[src/rtl/dmem_lsu_pkg.sv]
// Shared encodings, FSM state type and default constants for the data-memory LSU.
package dmem_lsu_pkg;

  localparam int DATA_W                 = 32;
  localparam int DEFAULT_TIMEOUT_CYCLES = 255;

  localparam logic [1:0] SIZE_BYTE = 2'b00;
  localparam logic [1:0] SIZE_HALF = 2'b01;
  localparam logic [1:0] SIZE_WORD = 2'b10;

  typedef enum logic [1:0] {
    ST_IDLE,
    ST_REQ,
    ST_WAIT,
    ST_RESP
  } lsu_state_e;

endpackage

[src/rtl/dmem_lsu_align.sv]
// lsu_align: byte-lane enables, store-data replication and load extraction/extension.
module lsu_align
  import dmem_lsu_pkg::*;
(
  input  logic [1:0]        size,
  input  logic [1:0]        addr_lo,
  input  logic              sign_ext,
  input  logic [DATA_W-1:0] wdata,
  input  logic [DATA_W-1:0] rdata,
  output logic [3:0]        be,
  output logic [DATA_W-1:0] wdata_rep,
  output logic [DATA_W-1:0] rdata_ext
);

  function automatic logic [DATA_W-1:0] ext_byte(input logic [7:0] v, input logic s);
    logic signed [DATA_W-1:0] sx;
    sx = $signed(v);
    if (s) return sx;
    return {{(DATA_W-8){1'b0}}, v};
  endfunction

  function automatic logic [DATA_W-1:0] ext_half(input logic [15:0] v, input logic s);
    logic signed [DATA_W-1:0] sx;
    sx = $signed(v);
    if (s) return sx;
    return {{(DATA_W-16){1'b0}}, v};
  endfunction

  logic [1:0]        lane;
  logic [DATA_W-1:0] rshift;

  // Size code 11 falls into the word branch; misaligned halves/words collapse onto legal lanes.
  always_comb begin
    lane      = 2'b00;
    be        = 4'b1111;
    wdata_rep = wdata;
    case (size)
      SIZE_BYTE: begin
        lane      = addr_lo;
        be        = 4'b0001 << addr_lo;
        wdata_rep = {4{wdata[7:0]}};
      end
      SIZE_HALF: begin
        lane      = {addr_lo[1], 1'b0};
        be        = 4'b0011 << {addr_lo[1], 1'b0};
        wdata_rep = {2{wdata[15:0]}};
      end
      default: begin
        lane      = 2'b00;
        be        = 4'b1111;
        wdata_rep = wdata;
      end
    endcase
  end

  always_comb begin
    rshift = rdata >> {lane, 3'b000};
    case (size)
      SIZE_BYTE: rdata_ext = ext_byte(rshift[7:0], sign_ext);
      SIZE_HALF: rdata_ext = ext_half(rshift[15:0], sign_ext);
      default:   rdata_ext = rshift;
    endcase
  end

endmodule

[src/rtl/dmem_lsu.sv]
// dmem_lsu: single-outstanding load/store unit in front of a word-wide memory.
// Optional build macro DMEM_MISALIGN_TRAP_EN: misaligned accesses return an error without touching memory.
module dmem_lsu
  import dmem_lsu_pkg::*;
#(
  parameter int TIMEOUT_CYCLES = DEFAULT_TIMEOUT_CYCLES
) (
  input  logic              clk,
  input  logic              rst_n,
  input  logic              req_valid,
  output logic              req_ready,
  input  logic              req_we,
  input  logic [1:0]        req_size,
  input  logic              req_signed,
  input  logic [31:0]       req_addr,
  input  logic [DATA_W-1:0] req_wdata,
  output logic              resp_valid,
  output logic [DATA_W-1:0] resp_rdata,
  output logic              resp_err,
  output logic              mem_req,
  output logic              mem_we,
  output logic [3:0]        mem_be,
  output logic [31:0]       mem_addr,
  output logic [DATA_W-1:0] mem_wdata,
  input  logic              mem_gnt,
  input  logic              mem_rvalid,
  input  logic [DATA_W-1:0] mem_rdata
);

  localparam int CNT_W = (TIMEOUT_CYCLES > 1) ? $clog2(TIMEOUT_CYCLES) : 1;
  localparam logic [CNT_W-1:0] CNT_LAST = CNT_W'(TIMEOUT_CYCLES - 1);

  lsu_state_e state_q, state_d;

  logic              we_p0;
  logic [1:0]        size_p0;
  logic              sign_p0;
  logic [31:0]       addr_p0;
  logic [DATA_W-1:0] wdata_p0;
  logic [DATA_W-1:0] rdata_p1;
  logic              err_p1;
  logic [CNT_W-1:0]  tmo_cnt;

  logic [3:0]        be_c;
  logic [DATA_W-1:0] wdata_rep_c;
  logic [DATA_W-1:0] rdata_ext_c;
  logic              misalign;
  logic              accept;
  logic              timeout;

`ifdef DMEM_MISALIGN_TRAP_EN
  always_comb begin
    case (req_size)
      SIZE_BYTE: misalign = 1'b0;
      SIZE_HALF: misalign = req_addr[0];
      default:   misalign = |req_addr[1:0];
    endcase
  end
`else
  assign misalign = 1'b0;
`endif

  assign accept  = (state_q == ST_IDLE) && req_valid;
  assign timeout = (state_q == ST_WAIT) && !mem_rvalid && (tmo_cnt == CNT_LAST);

  lsu_align u_align (
    .size      (size_p0),
    .addr_lo   (addr_p0[1:0]),
    .sign_ext  (sign_p0),
    .wdata     (wdata_p0),
    .rdata     (mem_rdata),
    .be        (be_c),
    .wdata_rep (wdata_rep_c),
    .rdata_ext (rdata_ext_c)
  );

  always_ff @(posedge clk or negedge rst_n) begin
    if (!rst_n) state_q <= ST_IDLE;
    else        state_q <= state_d;
  end

  always_comb begin
    state_d = state_q;
    case (state_q)
      ST_IDLE: if (req_valid) state_d = misalign ? ST_RESP : ST_REQ;
      ST_REQ:  if (mem_gnt)   state_d = we_p0 ? ST_RESP : ST_WAIT;
      ST_WAIT: if (mem_rvalid || timeout) state_d = ST_RESP;
      ST_RESP: state_d = ST_IDLE;
      default: state_d = ST_IDLE;
    endcase
  end

  // Stage p0: request capture at acceptance
  always_ff @(posedge clk) begin
    if (accept) begin
      we_p0    <= req_we;
      size_p0  <= req_size;
      sign_p0  <= req_signed;
      addr_p0  <= req_addr;
      wdata_p0 <= req_wdata;
    end
  end

  // Stage p1: response data, error flag and WAIT timeout counter
  always_ff @(posedge clk) begin
    if (accept)                                     rdata_p1 <= '0;
    else if ((state_q == ST_WAIT) && mem_rvalid)    rdata_p1 <= rdata_ext_c;
  end

  always_ff @(posedge clk or negedge rst_n) begin
    if (!rst_n) begin
      err_p1  <= 1'b0;
      tmo_cnt <= '0;
    end else begin
      if (accept)       err_p1 <= misalign;
      else if (timeout) err_p1 <= 1'b1;
      if ((state_q == ST_REQ) && mem_gnt)
        tmo_cnt <= '0;
      else if ((state_q == ST_WAIT) && !mem_rvalid && !timeout)
        tmo_cnt <= tmo_cnt + CNT_W'(1);
    end
  end

  // Data-bearing outputs are gated by state so they read zero outside their phase and in reset.
  assign req_ready  = (state_q == ST_IDLE);
  assign resp_valid = (state_q == ST_RESP);
  assign resp_err   = (state_q == ST_RESP) && err_p1;
  assign resp_rdata = (state_q == ST_RESP) ? rdata_p1 : '0;
  assign mem_req    = (state_q == ST_REQ);
  assign mem_we     = (state_q == ST_REQ) && we_p0;
  assign mem_be     = (state_q == ST_REQ) ? be_c : 4'b0000;
  assign mem_addr   = (state_q == ST_REQ) ? {addr_p0[31:2], 2'b00} : 32'h0;
  assign mem_wdata  = (state_q == ST_REQ) ? wdata_rep_c : '0;

endmodule

[config.mk]
export PLATFORM = ihp-sg13g2
export DESIGN_NAME = dmem_lsu
export DESIGN_NICKNAME = d
export VERILOG_FILES = /design/src/rtl/dmem_lsu_pkg.sv /design/src/rtl/dmem_lsu_align.sv /design/src/rtl/dmem_lsu.sv
export SDC_FILE = /design/constraint.sdc
export NUM_CORES = 1
export LEC_CHECK = 0
export ABC_AREA = 1
export BUFFER_PORTS_ARGS = -buffer_cell sg13g2_buf_1
export CAP_MARGIN = 5
export CORE_ASPECT_RATIO = 1.25
export CORE_MARGIN = 20
export CORE_UTILIZATION = 53
export CTS_BUF_LIST = sg13g2_buf_4 sg13g2_buf_8 sg13g2_buf_16
export CTS_CLUSTER_SIZE = 5
export DETAILED_ROUTE_END_ITERATION = 10
export HOLD_SLACK_MARGIN = 0.08
export PLACE_DENSITY = 0.91
export SLEW_MARGIN = 40
export SYNTH_ARGS = -nofsm -noshare
export SYNTH_HDL_FRONTEND = slang
export SYNTH_SLANG_ARGS = --single-unit
[constraint.sdc]
create_clock -name clk -period 1.5 [get_ports clk]
set_input_delay 0.15 -clock clk [delete_from_list [all_inputs] [get_ports clk]]
set_output_delay 0.15 -clock clk [all_outputs]
set_load 0.01 [all_outputs]
==> flow_metrics.env <==
export IMPL_hp_class="input pin to async pin"
export IMPL_netlist_area_leader_share_pct=49.0
export IMPL_clock_fmax_ghz=0.700
export IMPL_avgSynthCellArea_sq_um=15.8
export IMPL_period_share_pct=95.2
export IMPL_gr_usage_all_layers_pct=12.5
export IMPL_status="finished with violations"
export IMPL_dr_wl_metal4_mm=2.47
export IMPL_placed_cells=1027
export IMPL_wl_per_cell_um=28.5
export IMPL_slew_viol_final=0
export IMPL_regArea_sq_um=5440
export IMPL_std_cell_rows=42
export IMPL_tightest_slew_ns=0.322
export IMPL_violations="fanout limit"
export IMPL_crit_start="size_p0[1]"
export IMPL_firstDrtPassIters=5
export IMPL_p_per_area_nw_per_um2=899
export IMPL_tritoncts="done"
export IMPL_required_ns=1.35
export IMPL_synth_ff_type="dfrbpq_1"
export IMPL_cts_path_max_buffers=2
export IMPL_multi_input_area_sq_um=4790
export IMPL_cp_max_fo=8
export IMPL_detail_route_antenna_nets=0
export IMPL_cts_buffers=17
export IMPL_drtIter0Drc=438
export IMPL_rsz0062_at_grt="true"
export IMPL_grt_max_degree=17
export IMPL_irDropWorstVdd_mv=21.9
export IMPL_synthCells=703
export IMPL_clock_latency_ns=0.30
export IMPL_port_buffers=207
export IMPL_crit_type="flop to primary output"
export IMPL_synthTopCellsByArea="dfrbpq_1 (49%), mux2_1 (10%), a21oi_1 (6.2%)"
export IMPL_fin_nets=1224
export IMPL_syn_cell_area_sq_um=11100
export IMPL_grt_ovfl_total=0
export IMPL_route_metal3_wl_mm=13.9
export IMPL_period_minus_slack_ns=1.43
export IMPL_nFillCells=843
export IMPL_synth_seq_cells=111
export IMPL_area_delta_synth_final_pct=38.1
export IMPL_taps=0
export IMPL_yosysWarnings=1
export IMPL_die_y_um=202
export IMPL_finalHoldViolCount=0
export IMPL_clkTransAtPathRegs_ns=0.03
export IMPL_grt_first_pass_wirelength_mm=47.4
export IMPL_dp_hpwl_mm=21.6
export IMPL_ys_seq_area_share_pct=49.0
export IMPL_fin_setup_tns_ns=0
export IMPL_p_leak_nw=450
export IMPL_start_kind="flop"
export IMPL_skew_ns=0.00667
export IMPL_routed_via_density=5.68
export IMPL_dieArea_sq_um=34200
export IMPL_setup_viol=0
export IMPL_final_cells=1118
export IMPL_yosys_top_cells_count="dfrbpq_1 (111), nor2_1 (89), a21oi_1 (76)"
export IMPL_initial_core_util_pct=54.1
export IMPL_drive_above_1_share_pct=7.42
export IMPL_cts_sinks=111
export IMPL_wirelength_mm=31.9
export IMPL_yosysUniqueCellTypes=26
export IMPL_drv_cap=0
export IMPL_cts_root_buf="buf_8"
export IMPL_antenna_cells=0
export IMPL_r2r_start="state_q[1]"
export IMPL_max_slew_margin_rel_pct=87.1
export IMPL_pin_count=210
export IMPL_yosys_area_top_type="dfrbpq_1"
export IMPL_final_core_util_pct=74.7
export IMPL_drv_fanout=1
export IMPL_wl_metal2_mm=15.5
export IMPL_vias=6349
export IMPL_first_global_vias=6357
export IMPL_htreeDepth=4
export IMPL_gp_congestion=0.625
export IMPL_arrival_ns=1.28
export IMPL_coreArea_sq_um=20500
export IMPL_crit_path_end_kind="primary output"
export IMPL_drc=0
export IMPL_antenna_found_initial=0
export IMPL_die_width_um=169
export IMPL_yosysMostFrequentCell="dfrbpq_1"
## layer usage
metal	vias up	global-route usage (%)	part of all wire, %
Metal5	-	0	0.047
Metal4	4	1.09	7.7
Metal3	368	18.9	44
Metal2	2874	31.4	49
Metal1	3103	-	-
## area by class of cell
type                       instances  area share (%)
clock buffer                      17            4.89
clock inverter                     1          0.0355
inverter                          68            2.53
multi-input combinational        472            31.3
sequential                       111            35.5
tie                              102            4.83
timing repair buffer             347            20.9
## report_power, final
group / switching [W] / internal [W]
clock network: 0.000845 / 0.00160
registers: 0.000576 / 0.00587
logic: 0.00268 / 0.00221
## metrics by stage
step           instance area [sq um]  setup WS [ns]  total power (W)  hold slack [ns]
2_1_floorplan                  11800          0.361          0.00940            0.247
3_3_place_gp                   13300          0.200           0.0106            0.285
3_5_place_dp                   13300          0.126           0.0108            0.305
4_1_cts                        15200        0.00266           0.0133            0.125
5_1_grt                        15300       -0.00603           0.0144            0.127
6_report                       15300         0.0724           0.0138            0.141
## worst max-delay path, cell delays in order, from the launching register on
cell      delay, ns
dfrbpq_2       0.23
inv_4          0.05
buf_2          0.15
nand2_1        0.15
nor2_2         0.12
a21oi_1        0.08
nor2_1         0.09
buf_1          0.12
## flip-flops by register name, summed over array words and instances (netlist names)
register and cells:
addr_p0 32, rdata_p1 32, sign_p0 1, wdata_p0 32
tmo_cnt 8, size_p0 2, state_q 2, we_p0 1
err_p1 1
## final timing paths
check / end / slack (ns) / cells after the start
setup / recovery: mem_wdata[14] / 0.07 / 7
hold / removal: tmo_cnt[6] / 0.14 / 1
setup reg to reg: rdata_p1[18] / 0.13 / 6
hold reg to reg: sign_p0 / 0.31 / 2
max in group asynchronous: tmo_cnt[2] / 1.11 / 2
min in group clk: state_q[0] / 0.14 / 4
## logic make-up (layout without fill, tap and decap cells)
logic type | count (synthesis) | after routing | share of synthesized area [%]
buffers and inverters | 118 | 433 | 8.00
AOI/OAI and AO/OA | 126 | 126 | 10.8
xor gates and xnor gates | 5 | 5 | 0.654
and+or+nand+nor | 279 | 279 | 21.2
DFF | 111 | 111 | 49.0
other | 2 | 102 | 0.131
muxes | 62 | 62 | 10.1
## timing repair
item	4_1_cts	5_1_grt
setup buffers	0	4
pin swaps	0	3
endpoints found under the hold margin	69	0
hold buffers	69	0
setup endpoints to repair	39	65
resized for setup	4	27
## placed cells by master (no fill, tap or decap), types with 28 or more instances in the layout
master / count
a21oi_1: 76
mux2_1: 62
nand2_1: 45
nand3_1: 28
o21ai_1: 39
dlygate4sd3_1: 69
dfrbpq_1: 109
nor2b_1: 66
inv_1: 65
buf_1: 259
nor2_1: 83
tiehi: 100
Note: power is estimated with default switching activity, not from simulation.
